===== src/rtl/bus_slave_rsp_mux_pkg.sv =====
// Shared types and constants for the bus slave response multiplexer.
// FSM encodings, default watchdog depth and active-low polarity constants.
package bus_slave_rsp_mux_pkg;

   localparam logic ENABLE_  = 1'b1;
   localparam logic DISABLE_ = 1'b0;
   localparam logic ACT_LO   = 1'b0;
   localparam logic INACT_LO = 1'b1;

   localparam int TIMEOUT_CYC_DEF = 16;

   typedef enum logic [1:0] {
      ST_IDLE = 2'd0,
      ST_WAIT = 2'd1,
      ST_RESP = 2'd2
   } state_t;

   function automatic int idx_width(input int n);
      return (n > 2) ? $clog2(n) : 1;
   endfunction

endpackage


===== src/rtl/bus_slave_rsp_mux_if.sv =====
// Master-side request/response bus and per-slave select/ready/data bundle.
// The mux itself uses the slave modport; the driver of requests uses master.
interface bus_slave_rsp_mux_if #(
   parameter int NUM_SLAVES = 8,
   parameter int DATA_W     = 32
);
   logic                         m_as_;
   logic [NUM_SLAVES-1:0]        s_cs_;
   logic [NUM_SLAVES*DATA_W-1:0] s_rd_data;
   logic [NUM_SLAVES-1:0]        s_rdy_;
   logic [DATA_W-1:0]            m_rd_data;
   logic                         m_rdy_;
   logic                         m_err;
   logic                         busy;

   modport master (
      output m_as_, s_cs_, s_rd_data, s_rdy_,
      input  m_rd_data, m_rdy_, m_err, busy
   );

   modport slave (
      input  m_as_, s_cs_, s_rd_data, s_rdy_,
      output m_rd_data, m_rdy_, m_err, busy
   );

endinterface


===== src/rtl/bus_slave_rsp_mux_prio_enc.sv =====
// Lowest-index priority encoder over an active-low chip-select vector.
module bus_cs_prio_enc
   import bus_slave_rsp_mux_pkg::*;
#(
   parameter int NUM_SLAVES = 8,
   parameter int IDX_W      = idx_width(NUM_SLAVES)
) (
   input  logic [NUM_SLAVES-1:0] s_cs_,
   output logic [IDX_W-1:0]      index,
   output logic                  valid
);

   logic [IDX_W-1:0] w_idx;
   logic             w_vld;

   // Scan from the top so the lowest asserted select is the last one written.
   always_comb begin
      w_idx = '0;
      w_vld = 1'b0;
      for (int i = NUM_SLAVES - 1; i >= 0; i--) begin
         if (s_cs_[i] == ACT_LO) begin
            w_idx = IDX_W'(i);
            w_vld = 1'b1;
         end
      end
   end

   assign index = w_idx;
   assign valid = w_vld;

endmodule


===== src/rtl/bus_slave_rsp_mux.sv =====
// Routes one selected slave's read response back to the bus master.
// Define BUS_SLAVE_TIMEOUT_EN to compile in the WAIT-state watchdog.
module bus_slave_rsp_mux
   import bus_slave_rsp_mux_pkg::*;
#(
   parameter int NUM_SLAVES  = 8,
   parameter int DATA_W      = 32,
   parameter int TIMEOUT_CYC = TIMEOUT_CYC_DEF
) (
   input  logic                  clk,
   input  logic                  reset_,
   bus_slave_rsp_mux_if.slave    bus
);

   localparam int IDX_W = idx_width(NUM_SLAVES);

   if (NUM_SLAVES < 2 || NUM_SLAVES > 16) begin : g_bad_num_slaves
      $error("NUM_SLAVES must be in 2..16");
   end
   if (TIMEOUT_CYC < 2 || TIMEOUT_CYC > 256) begin : g_bad_timeout
      $error("TIMEOUT_CYC must be in 2..256");
   end

   state_t              r_state;
   logic [IDX_W-1:0]    r_sel;
   logic [DATA_W-1:0]   r_rd_data;
   logic                r_rdy_;
   logic                r_err;

   logic [IDX_W-1:0]    w_cs_idx;
   logic                w_cs_vld;
   logic [DATA_W-1:0]   w_sel_data;
   logic                w_sel_rdy_;

`ifdef BUS_SLAVE_TIMEOUT_EN
   localparam int               CNT_W   = (TIMEOUT_CYC > 2) ? $clog2(TIMEOUT_CYC) : 1;
   localparam logic [CNT_W-1:0] CNT_MAX = CNT_W'(TIMEOUT_CYC - 1);
   logic [CNT_W-1:0]            r_cnt;
`endif

   bus_cs_prio_enc #(
      .NUM_SLAVES (NUM_SLAVES),
      .IDX_W      (IDX_W)
   ) u_prio_enc (
      .s_cs_ (bus.s_cs_),
      .index (w_cs_idx),
      .valid (w_cs_vld)
   );

   assign w_sel_data = bus.s_rd_data[r_sel*DATA_W +: DATA_W];
   assign w_sel_rdy_ = bus.s_rdy_[r_sel];

   // Response outputs default to idle every cycle so they only pulse in RESP.
   always_ff @(posedge clk or negedge reset_) begin
      if (!reset_) begin
         r_state   <= ST_IDLE;
         r_sel     <= '0;
         r_rd_data <= '0;
         r_rdy_    <= INACT_LO;
         r_err     <= DISABLE_;
`ifdef BUS_SLAVE_TIMEOUT_EN
         r_cnt     <= '0;
`endif
      end else begin
         r_rd_data <= '0;
         r_rdy_    <= INACT_LO;
         r_err     <= DISABLE_;
         case (r_state)
            ST_IDLE: begin
               if (bus.m_as_ == ACT_LO) begin
                  if (w_cs_vld) begin
                     r_sel   <= w_cs_idx;
                     r_state <= ST_WAIT;
`ifdef BUS_SLAVE_TIMEOUT_EN
                     r_cnt   <= '0;
`endif
                  end else begin
                     r_rdy_  <= ACT_LO;
                     r_err   <= ENABLE_;
                     r_state <= ST_RESP;
                  end
               end
            end
            ST_WAIT: begin
               if (w_sel_rdy_ == ACT_LO) begin
                  r_rd_data <= w_sel_data;
                  r_rdy_    <= ACT_LO;
                  r_state   <= ST_RESP;
               end
`ifdef BUS_SLAVE_TIMEOUT_EN
               else if (r_cnt == CNT_MAX) begin
                  r_rdy_  <= ACT_LO;
                  r_err   <= ENABLE_;
                  r_state <= ST_RESP;
               end else begin
                  r_cnt <= r_cnt + 1'b1;
               end
`endif
            end
            ST_RESP: r_state <= ST_IDLE;
            default: r_state <= ST_IDLE;
         endcase
      end
   end

   assign bus.m_rd_data = r_rd_data;
   assign bus.m_rdy_    = r_rdy_;
   assign bus.m_err     = r_err;
   assign bus.busy      = (r_state != ST_IDLE);

endmodule


===== src/flat_wrapper.sv =====
// flat-port wrapper written by rule: the top's interface ports become plain ports
module bus_slave_rsp_mux_flat import bus_slave_rsp_mux_pkg::*;
#(
   parameter int NUM_SLAVES  = 8,
   parameter int DATA_W      = 32,
   parameter int TIMEOUT_CYC = TIMEOUT_CYC_DEF
)
  (clk, reset_, bus_m_as_, bus_s_cs_, bus_s_rd_data, bus_s_rdy_, bus_m_rd_data, bus_m_rdy_, bus_m_err, bus_busy);
  bus_slave_rsp_mux_if #(.NUM_SLAVES(NUM_SLAVES), .DATA_W(DATA_W)) bus_i ();
  input  logic clk;
  input  logic reset_;
  input wire logic [$bits(bus_i.m_as_)-1:0] bus_m_as_;
  input wire logic [$bits(bus_i.s_cs_)-1:0] bus_s_cs_;
  input wire logic [$bits(bus_i.s_rd_data)-1:0] bus_s_rd_data;
  input wire logic [$bits(bus_i.s_rdy_)-1:0] bus_s_rdy_;
  output wire logic [$bits(bus_i.m_rd_data)-1:0] bus_m_rd_data;
  output wire logic [$bits(bus_i.m_rdy_)-1:0] bus_m_rdy_;
  output wire logic [$bits(bus_i.m_err)-1:0] bus_m_err;
  output wire logic [$bits(bus_i.busy)-1:0] bus_busy;
  assign bus_i.m_as_ = bus_m_as_;
  assign bus_i.s_cs_ = bus_s_cs_;
  assign bus_i.s_rd_data = bus_s_rd_data;
  assign bus_i.s_rdy_ = bus_s_rdy_;
  assign bus_m_rd_data = bus_i.m_rd_data;
  assign bus_m_rdy_ = bus_i.m_rdy_;
  assign bus_m_err = bus_i.m_err;
  assign bus_busy = bus_i.busy;
  bus_slave_rsp_mux #(.NUM_SLAVES(NUM_SLAVES), .DATA_W(DATA_W), .TIMEOUT_CYC(TIMEOUT_CYC)) u_core (.clk(clk), .reset_(reset_), .bus(bus_i));
endmodule

===== config.mk =====
export PLATFORM = ihp-sg13g2
export DESIGN_NAME = bus_slave_rsp_mux_flat
export DESIGN_NICKNAME = d
export VERILOG_FILES = /design/src/rtl/bus_slave_rsp_mux_pkg.sv /design/src/rtl/bus_slave_rsp_mux_if.sv /design/src/rtl/bus_slave_rsp_mux_prio_enc.sv /design/src/rtl/bus_slave_rsp_mux.sv /design/src/flat_wrapper.sv
export SDC_FILE = /design/constraint.sdc
export NUM_CORES = 1
export LEC_CHECK = 0
export ABC_AREA = 1
export BUFFER_PORTS_ARGS = -buffer_cell sg13g2_buf_2
export CAP_MARGIN = 30
export CORE_MARGIN = 20
export CORE_UTILIZATION = 49
export DETAILED_ROUTE_END_ITERATION = 8
export GPL_ROUTABILITY_DRIVEN = 0
export GPL_TIMING_DRIVEN = 1
export PLACE_DENSITY = 0.93
export SLEW_MARGIN = 20
export SYNTH_ARGS = -nofsm -noshare
export SYNTH_HDL_FRONTEND = slang
export SYNTH_SLANG_ARGS = --single-unit

===== constraint.sdc =====
create_clock -name clk -period 1.2 [get_ports clk]
set_input_delay 0.12 -clock clk [delete_from_list [all_inputs] [get_ports clk]]
set_output_delay 0.12 -clock clk [all_outputs]
set_load 0.01 [all_outputs]

== After elaboration in Yosys (flattened, before gate mapping) ==
Index checks and enable logic that the tools add are counted.
Storage, ports and cells
  bits of input ports: 275
  flip-flop bits (word level): 39
  output and inout bits: 35
Cells by class
  bitwise logic cells: 1
  $lt $le $gt $ge: 1
  mux-type cells: 31
  equality and inequality tests: 3
  reduce and logical (&&, ||, !) cells: 4
  shift-type cells: 1
Operators by type and width (number)
  256-bit by 9-bit variable part select with 32-bit output: 1
  32-bit 2-to-1 mux: 2
  3-bit 2-to-1 mux: 8
  1-bit 2-to-1 mux: 15
  2-bit 2-to-1 mux: 3
  3-bit by 4-bit < comparator with 1-bit output, second input constant: 1
  2-bit inequality test, second input constant: 2
  2-bit case mux with 2 select lines: 1
  1-bit binary-select mux with 3-bit select: 1
  3-bit AND reduction: 1
  2-bit by 1-bit equality test with 1-bit output, second input constant: 1
  2-bit logical NOT: 1
  1-bit case mux with 2 select lines: 1
  2-bit AND reduction: 1
  2-bit nonzero test: 1
  1-bit NOT: 1

== Depth between registers and ports, before layout ==
Gate-level depths: netlist (run 1).
  word-level depth: 11
  depth in mapped cells: 10
  depth with buffers taken out: 9

== By module ==
Synthesis (run 1) repeated with hierarchy kept, for this count alone.
Unflattened totals
  cells, all modules: 891
  area, all modules: 8984.9 um^2
Modules (own cells, without submodules)
  bus_slave_rsp_mux: area an instance 8812.5 um^2, cells an instance 872, seq. area each 1910.6 um^2, instances 1
  bus_cs_prio_enc: area an instance 172.4 um^2, cells an instance 19, seq. area each 0.0 um^2, instances 1

== Least setup slack after synthesis (run 1) ==
No wires, ideal clock.
  path kind: register to register
  from: reg u_core.r_sel[2]
  to: reg u_core.r_rd_data[10] (netlist: u_core.bus.m_rd_data[10])
  buffers on the path: 3
  slack: 0.239 ns
  library setup time: 0.118 ns
  required time: 1.082 ns
  arrival: 0.844 ns
  stages on the path, launching flop included: 10
  path through: dfrbpq_1 > buf_16 > nand2b_1 > nand2_2 > nand3_1 > nand2_1 > nand2_2 > buf_8 > buf_16 > nor2b_2
Between the ends
  cells in the longest elaborated chain, start to end: 4
Ends and longest elaborated chain
  from (decl): RTL line bus_slave_rsp_mux.sv:25  | logic [IDX_W-1:0] r_sel;
  from (signal assigned): RTL line bus_slave_rsp_mux.sv:72  | r_sel <= w_cs_idx;
  branches (longest 2 deep; another with 256-bit by 9-bit variable part select with 32-bit output)
  32-bit 2-to-1 mux (*): RTL line bus_slave_rsp_mux.sv:85  | if (w_sel_rdy_ == ACT_LO) begin
  32-bit 2-to-1 mux (*): RTL line bus_slave_rsp_mux.sv:68  | case (r_state)
  to (signal assigned): RTL line bus_slave_rsp_mux.sv:86  | r_rd_data <= w_sel_data;
  to (decl): RTL line bus_slave_rsp_mux.sv:26  | logic [DATA_W-1:0] r_rd_data;
Mark *: on every way between the ends. The select of a mux whose other input is x is not followed.
A chain may end at the register's enable or synchronous reset.

== Final worst setup path (run 1) ==
  from: reg u_core.r_sel[2]
  to: reg u_core.r_rd_data[8] (netlist: u_core.bus.m_rd_data[8])
Same word-level chain as after synthesis.

==> impl_metrics.tcl, run 1 <==
set metrics [dict create \
    syn-mean-instance-area_um2 10.08 \
    io_pins 310 \
    postRouteWirelength_um 27490 \
    layout-drive-gt1-share_pct 30.23 \
    synth-xor-area-share_pct 0 \
    port-buffer-count 309 \
    worstPathBufferInverterCount 3 \
    longest_clk_path_bufs 2 \
    p_leak_nw 443.9 \
    drt_drc_violations_left 0 \
    number_of_register_bits_inferred_by_synthesis 39 \
    final_non_filler_cell_area_um2 11870 \
    clock_tree.root_cell "sg13g2_buf_4" \
    crit_path_max_incr_delay_ns 0.24 \
    power_per_cell_area_nw_per_um2 746.9 \
    design.core.area_um2 17910 \
    finalCriticalPeriod_ns 1.131 \
    tritoncts_num_sinks 39 \
    cpLargestDelayFamily "simple AND/OR/NAND/NOR gates" \
    cp_arrival_ns 1.23 \
    wl_metal2_um 14300 \
    area_delta_synth_final_pct 31.82 \
    die_w_um 175.6 \
    synth_net_count 1168 \
    grt_overflow_total 0 \
    synth_comb_area_leader "simple AND/OR/NAND/NOR gates" \
    global_route.usage.total_pct 11.80 \
    final_min_period_over_clock_period_pct 94.25 \
    routed-wl-metal3_um 12120 \
    complex_gate_fraction_of_the_synthesized_area_pct 3.748 \
    post_drt_wl_per_cell_um 21.70 \
    routed-via-count 6189 \
    startpoint_type "flop" \
    multi_input_area_um2 5153 \
    synth_mux_area_share_pct 0 \
    postRouteAntennaNets 0 \
    worstPathCellList "inv_4 > nand2_1 > nand3_1 > nand3_1 > nand2_1 > nand2_2 > buf_1 > buf_1 > nor2b_2" \
    max_cap_violations 0 \
    initial_utilization_pct 50.27 \
    final_core_utilization_pct 66.27 \
    critPathRequiredTime_ns 1.30 \
    global_route_wire_length_before_repair_um 41620 \
    first_global_vias 6147 \
    fanout_violations 0 \
    final_max_slew_viol_count 0 \
    final_net_count 1543 \
    synthSimpleGateAreaFrac_pct 53.49 \
    placed_area_um2 11660 \
    taps 0 \
    clk_pin_slew_worst_paths_ns 0.04 \
    maximum_achievable_frequency_mhz 884.1 \
    yosys_warnings 1 \
    clk-insertion-delay-late_ns 0.23 \
    filler_cell_count 997 \
    timing.setup.critical_path_class "reg2reg" \
    detailed_place_hpwl_um 23990 \
    metal4_wirelength_um 1067 \
    hold_path.class "in2reg" \
    mostFrequentLayoutCells "sg13g2_nand2_1 (344), sg13g2_buf_2 (328), sg13g2_inv_1 (173)" \
    cts_htree_levels 3 \
    dieArea_um2 30820 \
    drt-vias-per-instance 4.885 \
    yosysSeqAreaShare_pct 21.22 \
    largest_net_degree_at_the_start_of_global_routing 9 \
    first_pass_iters 4 \
    cp-end-kind "flop" \
    netlist.area_leader.share_pct 27.73 \
    top_layer_used "Metal4" \
    chipHeight_um 175.6 \
    peakVddDrop_uv 22830 \
    detailed_route_iter0_violations 293 \
    floorplan.rows 35 \
    worstMarginPinSlew_ns 0.2217 \
    synth_area_um2 9003 \
    post_synth_main_area_contributors "sg13g2_nand2_1 (28%), sg13g2_dfrbpq_1 (21%), sg13g2_inv_1 (10%)" \
    netlist-cell-type-count 20 \
    antenna_found_initial 0 \
    synth_area_leader_cell "sg13g2_nand2_1" \
    largest_fanout_on_the_critical_path 8 \
    slowest_library_cell_on_the_worst_path "sg13g2_dfrbpq_2" \
    most_common_library_cell_in_the_layout_ignoring_fill_and_taps "sg13g2_nand2_1" \
    max-slew-margin-rel_pct 91.16 \
    sequential_cell_area_um2 1916 \
    post_synth_inst_count 893 \
    antenna-diode-count 0 \
    report.final.setup_viol 0 \
    skew_ns 0.01155 \
    tritoncts "done" \
    status "completed" \
    finalHoldViolations 0 \
    cts-buffers-inserted 9 \
]
stage by stage:
step | hold WS (ns) | power, mW | TNS (ns) | cells | setup WS [ns]
6_report | 0.1023 | 8.864 | 0 | 1267 | 0.06897
4_1_cts | 0.09014 | 8.803 | 0 | 1265 | 0.001112
3_5_place_dp | 0.3301 | 8.153 | -0.5111 | 1252 | -0.04768
5_1_grt | 0.09812 | 9.615 | -0.04985 | 1267 | -0.01454
2_1_floorplan | 0.2170 | 7.145 | 0 | 893 | 0.2388
3_3_place_gp | 0.3279 | 7.995 | 0 | 1252 | 0.006665
final timing paths:
path                                   start                        to  slack (ns)  cells after the start
setup / recovery             u_core.r_sel[2]   u_core.bus.m_rd_data[8]        0.07                      9
hold / removal                     bus_m_as_          u_core.bus.m_err        0.10                      4
setup reg to reg             u_core.r_sel[2]   u_core.bus.m_rd_data[8]        0.07                      9
hold reg to reg            u_core.r_state[1]         u_core.r_state[0]        0.39                      3
max in group asynchronous             reset_  u_core.bus.m_rd_data[15]        0.70                      3
min in group asynchronous             reset_  u_core.bus.m_rd_data[23]        0.14                      1
per-layer routing:
metal   track usage (%)  vias to the layer above
Metal2            29.78                     2622
Metal4           0.3385                        0
Metal5                0                        -
Metal1                -                     3391
Metal3            18.47                      176
what timing repair did:
action                     in CTS  in global routing
setup endpoints to repair      29                 32
cloned                          0                  0
setup buffers                   3                  2
pin swaps                       0                  2
resized for setup               2                 12
hold buffers                    0                  0
where the power goes:
part | internal (mW) | total (mW) | switching, mW
clock network | 0.278 | 0.599 | 0.321
logic | 2.68 | 5.71 | 3.02
registers | 2.42 | 2.56 | 0.137
state kept, by name, indices dropped and copies added (netlist names):
register and count:
u_core.r_state 2, u_core.bus.m_err 1, u_core.bus.m_rd_data 32, u_core.r_sel 3, u_core.bus.m_rdy_ 1
cells by family after synthesis:
kind of cell | after synthesis
AOI/OAI and AO/OA | 37
buffers and inverters | 229
and+or+nand+nor | 588
DFF | 39
worst reg2reg max path, delay by kind of cell, from the launching register on:
| family | cells | stage delay, ns |
|---|---|---|
| buffers and inverters | 3 | 0.33 |
| flip-flops | 1 | 0.24 |
| AND/OR/NAND/NOR | 6 | 0.44 |
cells in the mapped netlist (all sizes together):
library cell	instances
nand3	102
a21oi	34
nor2	5
dfrbpq	39
inv	175
nand2b	100
a22oi	1
buf	54
nor2b	34
o21ai	2
nand2	347
cell type report:
class                           count  share of cell area, %
Inverter                          175                  8.133
Clock inverter                      1                0.04586
Timing Repair Buffer              418                  31.16
Sequential cell                    39                  16.14
Clock buffer                        9                  1.101
Multi-Input combinational cell    625                  43.42
(Power assumes the default switching activity.)
==> run 2, diff against run 1 <==
--- a/config.mk
+++ b/config.mk
@@ -8,8 +8,10 @@
 export ABC_AREA = 1
 export BUFFER_PORTS_ARGS = -buffer_cell sg13g2_buf_2
 export CAP_MARGIN = 30
+export CELL_PAD_IN_SITES_DETAIL_PLACEMENT = 0
+export CELL_PAD_IN_SITES_GLOBAL_PLACEMENT = 2
 export CORE_MARGIN = 20
-export CORE_UTILIZATION = 49
+export CORE_UTILIZATION = 25
 export DETAILED_ROUTE_END_ITERATION = 8
 export GPL_ROUTABILITY_DRIVEN = 0
 export GPL_TIMING_DRIVEN = 1
==> constraint.sdc (replaced) <==
create_clock -name clk -period 1.2 [get_ports clk]
set_input_delay 0.24 -clock clk [delete_from_list [all_inputs] [get_ports clk]]
set_output_delay 0.24 -clock clk [all_outputs]
set_load 0.01 [all_outputs]
==> impl_metrics.tcl, run 2 (synthesis gave the netlist of run 1 again) <==
set metrics [dict create \
    skew_ns 0.006138 \
    p_leak_nw 1471 \
    chipHeight_um 229.8 \
    first_global_vias 6631 \
    area_delta_synth_final_pct 34.20 \
    clock_power_share_pct 9.8 \
    antenna_found_initial 0 \
    final.setup.tns_ns 0 \
    mostFrequentLayoutCells "sg13g2_nand2_1 (344), sg13g2_buf_2 (333), sg13g2_inv_1 (173)" \
    layout-drive-gt1-share_pct 31.46 \
    rsz_0062_raised_after_global_routing "no" \
    report.final.setup_viol 0 \
    detailed_place_hpwl_um 27490 \
    cts-buffers-inserted 9 \
    clock_tree.root_cell "sg13g2_buf_8" \
    status "completed" \
    largest_reg_flops 32 \
    largest_fanout_on_the_critical_path 8 \
    timing.setup.critical_path_class "reg2reg" \
    antenna-diode-count 0 \
    drt-vias-per-instance 4.856 \
    rrSetupSlack_ns 0.10 \
    largest_net_degree_at_the_start_of_global_routing 9 \
    die_w_um 229.8 \
    maximum_achievable_frequency_mhz 911.2 \
    cell_count_of_the_worst_hold_path 4 \
    worst-r2r-cell-count 10 \
    power_switching_mw 3.658 \
    peakVddDrop_uv 22830 \
    max_cap_violations 0 \
    critPathRequiredTime_ns 1.25 \
    postRouteAntennaNets 0 \
    longest_clk_path_bufs 2 \
    timing.rr.start "u_core.r_sel[0]" \
    power.switching_fraction_pct 38.46 \
    worstMarginPinSlew_ns 0.2547 \
    tritoncts_num_sinks 39 \
    initial_utilization_pct 25.64 \
    first_pass_iters 5 \
    final_max_slew_viol_count 0 \
    hold_path.class "in2reg" \
    routed-via-count 6128 \
    tritoncts "done" \
    max-slew-margin-rel_pct 89.84 \
    final_min_period_over_clock_period_pct 91.45 \
    taps 0 \
    postRouteWirelength_um 31210 \
    finalHoldViolations 0 \
    detailed_route_iter0_violations 195 \
    clk-insertion-delay-late_ns 0.17 \
    drt_drc_violations_left 0 \
    crit-reg2reg-capture "u_core.bus.m_rd_data[8]" \
    cts_htree_levels 3 \
    fanout_violations 0 \
    whs_ns 0.2867 \
    internal-power_mw 5.851 \
    final_net_count 1538 \
    io_pins 310 \
    most_common_library_cell_in_the_layout_ignoring_fill_and_taps "sg13g2_nand2_1" \
    cp_arrival_ns 1.15 \
    design.core.area_um2 35120 \
    finalCriticalPeriod_ns 1.097 \
    cp-end-kind "flop" \
    worstHoldEndpoint "u_core.bus.m_err" \
    post_drt_wl_per_cell_um 24.73 \
    min-delay-start "bus_m_as_" \
    pwr-share-seq_pct 26.8 \
    global_route_wire_length_before_repair_um 44780 \
    power_per_cell_area_nw_per_um2 787.2 \
    global_route.usage.total_pct 7.524 \
    grt_overflow_total 0 \
    dieArea_um2 52790 \
    floorplan.rows 49 \
    totalPowerFinal_mw 9.510 \
    startpoint_type "flop" \
    clk_pin_slew_worst_paths_ns 0.03 \
    port-buffer-count 309 \
    comb_power_share_pct 63.4 \
]
run 2: layout make-up:
class / instances / area (um^2)
Clock buffer: 9 / 212.3
Clock inverter: 1 / 5.443
Fill cell: 2551 / 23040
Inverter: 175 / 965.3
Multi-Input combinational cell: 625 / 5158
Sequential cell: 39 / 1914
Timing Repair Buffer: 413 / 3827
run 2: worst max-delay path, cell delays in order, from the launching register on:
cell and delay [ns]:
sg13g2_dfrbpq_2 0.20, sg13g2_buf_8 0.09, sg13g2_buf_8 0.09, sg13g2_buf_8 0.08, sg13g2_buf_2 0.11, sg13g2_a21oi_1 0.11
sg13g2_nand2_1 0.06, sg13g2_nand2_1 0.05, sg13g2_nand2_1 0.05, sg13g2_nand2_1 0.04, sg13g2_nor2b_2 0.09
run 2: how the worst max path moves through the flow:
stage,startpoint,to,slack [ns],cells past startpoint
2_1_floorplan,u_core.r_sel[2],u_core.bus.m_rd_data[10],0.24,9
3_3_place_gp,u_core.r_sel[1],u_core.bus.m_rd_data[23],0.06,8
3_5_place_dp,u_core.r_sel[2],u_core.bus.m_rd_data[20],0.05,5
4_1_cts,u_core.r_sel[2],u_core.bus.m_rd_data[20],0.02,5
5_1_grt,u_core.r_sel[1],u_core.bus.m_rd_data[23],0.00001,8
6_report,u_core.r_sel[0],u_core.bus.m_rd_data[8],0.10,10
run 2: routing by layer:
| metal | track usage [%] | routed length (um) | up-vias | share of wire [%] |
|---|---|---|---|---|
| Metal1 | - | - | 3379 | - |
| Metal2 | 16.40 | 15210 | 2711 | 49 |
| Metal3 | 13.85 | 15680 | 38 | 50 |
| Metal4 | 0.05009 | 321 | 0 | 1.0 |
| Metal5 | 0 | 0 | - | 0 |
run 2: repair_timing:
item / CTS / global route
setup buffers: 0 / 0
setup endpoints to repair: 0 / 24
endpoints found under the hold margin: 0 / 0
gates resized for setup: 0 / 12
hold buffers: 0 / 0
run 2: metrics by stage:
stage / cell area, um^2 / cells / worst slack (ns) / utilization (%)
after global placement: 11840 / 1252 / 0.06125 / 33.70
after detailed placement: 11840 / 1252 / 0.05249 / 33.70
after global routing: 12080 / 1262 / 0.00001177 / 34.40
after CTS: 12050 / 1262 / 0.01539 / 34.32
final: 12080 / 1262 / 0.1026 / 34.40
after floorplan: 9003 / 893 / 0.2388 / -
run 2: power groups by stage:
| stage | clock network, mW | registers (mW) | logic (mW) |
|---|---|---|---|
| floorplan | 0 | 2.61 | 4.54 |
| global placement | 0 | 2.55 | 6.03 |
| detailed placement | 0 | 2.56 | 6.05 |
| CTS | 0.971 | 2.54 | 6.07 |
| global route | 1.02 | 2.58 | 6.75 |
| finish | 0.934 | 2.55 | 6.03 |
==> run 3, diff against run 2 <==
--- a/config.mk
+++ b/config.mk
@@ -11,11 +11,12 @@
 export CELL_PAD_IN_SITES_DETAIL_PLACEMENT = 0
 export CELL_PAD_IN_SITES_GLOBAL_PLACEMENT = 2
 export CORE_MARGIN = 20
-export CORE_UTILIZATION = 25
+export CORE_UTILIZATION = 27
+export CTS_CLUSTER_SIZE = 6
 export DETAILED_ROUTE_END_ITERATION = 8
 export GPL_ROUTABILITY_DRIVEN = 0
 export GPL_TIMING_DRIVEN = 1
-export PLACE_DENSITY = 0.93
+export PLACE_DENSITY = 0.95
 export SLEW_MARGIN = 20
 export SYNTH_ARGS = -nofsm -noshare
 export SYNTH_HDL_FRONTEND = slang
==> constraint.sdc (replaced) <==
create_clock -name clk -period 1.38 [get_ports clk]
set_input_delay 0.276 -clock clk [delete_from_list [all_inputs] [get_ports clk]]
set_output_delay 0.276 -clock clk [all_outputs]
set_load 0.01 [all_outputs]
==> impl_metrics.tcl, run 3 (synthesis gave the netlist of run 1 again) <==
set metrics [dict create \
    clock_tree.root_cell "sg13g2_buf_8" \
    largest_fanout_on_the_critical_path 7 \
    postCtsSetupRepairBufs 0 \
    die_w_um 222.6 \
    grt_overflow_total 0 \
    antenna-diode-count 0 \
    worstPathCellList "buf_2 > buf_2 > buf_1 > nand2_1 > nand3_1 > nand2_1 > nand2_1 > nand2_1 > nor2b_2" \
    design.core.area_um2 32410 \
    first_global_vias 6321 \
    global_route_wire_length_before_repair_um 43650 \
    finalHoldViolations 0 \
    chipHeight_um 222.6 \
    initial_utilization_pct 27.78 \
    startpoint_type "flop" \
    metal4_wirelength_um 355 \
    longest_clk_path_bufs 2 \
    final_max_slew_viol_count 0 \
    worstPathBufferInverterCount 3 \
    cp_arrival_ns 1.21 \
    fanout_violations 0 \
    postRouteWirelength_um 30380 \
    largest_reg_flops 32 \
    post_drt_wl_per_cell_um 24.27 \
    io_pins 310 \
    cts-buffers-inserted 9 \
    worstMarginPinSlew_ns 0.2342 \
    final_min_period_over_clock_period_pct 83.53 \
    totalPowerFinal_mw 8.023 \
    cp-end-kind "flop" \
    p_leak_nw 1308 \
    postRouteAntennaNets 0 \
    cts_htree_levels 3 \
    slowest_library_cell_on_the_worst_path "sg13g2_dfrbpq_1" \
    rsz_0062_raised_after_global_routing "no" \
    mostFrequentLayoutCells "sg13g2_nand2_1 (344), sg13g2_buf_2 (323), sg13g2_inv_1 (173)" \
    max-slew-margin-rel_pct 90.66 \
    global_route.usage.total_pct 7.832 \
    top_layer_used "Metal5" \
    detailed_route_iter0_violations 183 \
    tritoncts "done" \
    postCtsHoldBufs 0 \
    most_frequent_cell_on_the_critical_path "sg13g2_nand2_1" \
    report.final.setup_viol 0 \
    clk-insertion-delay-late_ns 0.17 \
    critPathRequiredTime_ns 1.44 \
    largest_net_degree_at_the_start_of_global_routing 9 \
    max_cap_violations 0 \
    timing.setup.critical_path_class "reg2reg" \
    routed-via-count 6037 \
    final_non_filler_cell_area_um2 11860 \
    first_pass_iters 7 \
    cts-resized-gates 0 \
    placed_area_um2 11640 \
    layout-drive-gt1-share_pct 30.03 \
    crit_path_max_incr_delay_ns 0.21 \
    final_net_count 1528 \
    antenna_found_initial 0 \
    peakVddDrop_uv 10450 \
    most_common_library_cell_in_the_layout_ignoring_fill_and_taps "sg13g2_nand2_1" \
    detailed_place_hpwl_um 26630 \
    power_per_cell_area_nw_per_um2 676.5 \
    drt_drc_violations_left 0 \
    tritoncts_num_sinks 39 \
    routed-wl-metal3_um 15050 \
    hold_path.class "in2reg" \
    floorplan.rows 47 \
    port-buffer-count 309 \
    clk_pin_slew_worst_paths_ns 0.03 \
    dieArea_um2 49550 \
    skew_ns 0.003730 \
    drt-vias-per-instance 4.822 \
    wl_metal2_um 14970 \
    final.setup.tns_ns 0 \
    finalCriticalPeriod_ns 1.153 \
    taps 0 \
    cpLargestDelayFamily "buffers and inverters" \
    status "completed" \
    area_delta_synth_final_pct 31.74 \
    maximum_achievable_frequency_mhz 867.5 \
]
==> run 3: cell count changes in the layout (fill, tap and decap cells not counted), sizes merged <==
cell / delta
buf: -10
==> run 3: per-layer routing <==
metal	vias to the layer above	global-route usage, %
Metal1	3359	-
Metal2	2626	17.68
Metal3	50	13.98
Metal4	2	0
Metal5	-	0
==> run 3: power by group <==
group	total, mW	internal [mW]	switching, mW
Combinational	5.00	2.32	2.68
Sequential	2.20	2.11	0.0973
Clock	0.817	0.481	0.335
==> run 3: final cells by class <==
| class | instances | area [um^2] |
|---|---|---|
| sequential | 39 | 1911 |
| clock inverter | 1 | 5.443 |
| timing repair buffer | 403 | 3614 |
| fill | 2368 | 20540 |
| inverter | 175 | 965.3 |
| multi-input combinational | 625 | 5153 |
| clock buffer | 9 | 212.3 |
==> run 3: per-stage QoR <==
step | worst slack (ns) | cells | utilization (%) | hold WS (ns)
after floorplan | 0.4188 | 893 | - | 0.3285
after global placement | 0.2283 | 1242 | 35.93 | 0.3612
after detailed placement | 0.2219 | 1242 | 35.93 | 0.3584
after CTS | 0.2094 | 1252 | 36.60 | 0.3142
after global routing | 0.1080 | 1252 | 36.60 | 0.3319
final | 0.2273 | 1252 | 36.60 | 0.3198
==> run 3: path summary, 6_finish.rpt <==
| check | depth (start not counted) | to | slack (ns) | from |
|---|---|---|---|---|
| max | 9 | u_core.bus.m_rd_data[10] | 0.23 | u_core.r_sel[0] |
| min in group asynchronous | 1 | u_core.bus.m_rd_data[4] | 0.36 | reset_ |
| max reg2reg | 9 | u_core.bus.m_rd_data[10] | 0.23 | u_core.r_sel[0] |
| min reg2reg | 3 | u_core.r_state[0] | 0.37 | u_core.r_state[1] |
| max in group asynchronous | 2 | u_core.bus.m_rd_data[25] | 0.72 | reset_ |
| min | 4 | u_core.r_sel[0] | 0.32 | bus_s_cs_[1] |
==> run 3: worst register-to-register path: stages, from the launching register on <==
cell	delay, ns
sg13g2_dfrbpq_1	0.21
sg13g2_buf_2	0.13
sg13g2_buf_2	0.13
sg13g2_buf_1	0.17
sg13g2_nand2_1	0.08
sg13g2_nand3_1	0.06
sg13g2_nand2_1	0.07
sg13g2_nand2_1	0.04
sg13g2_nand2_1	0.06
sg13g2_nor2b_2	0.08
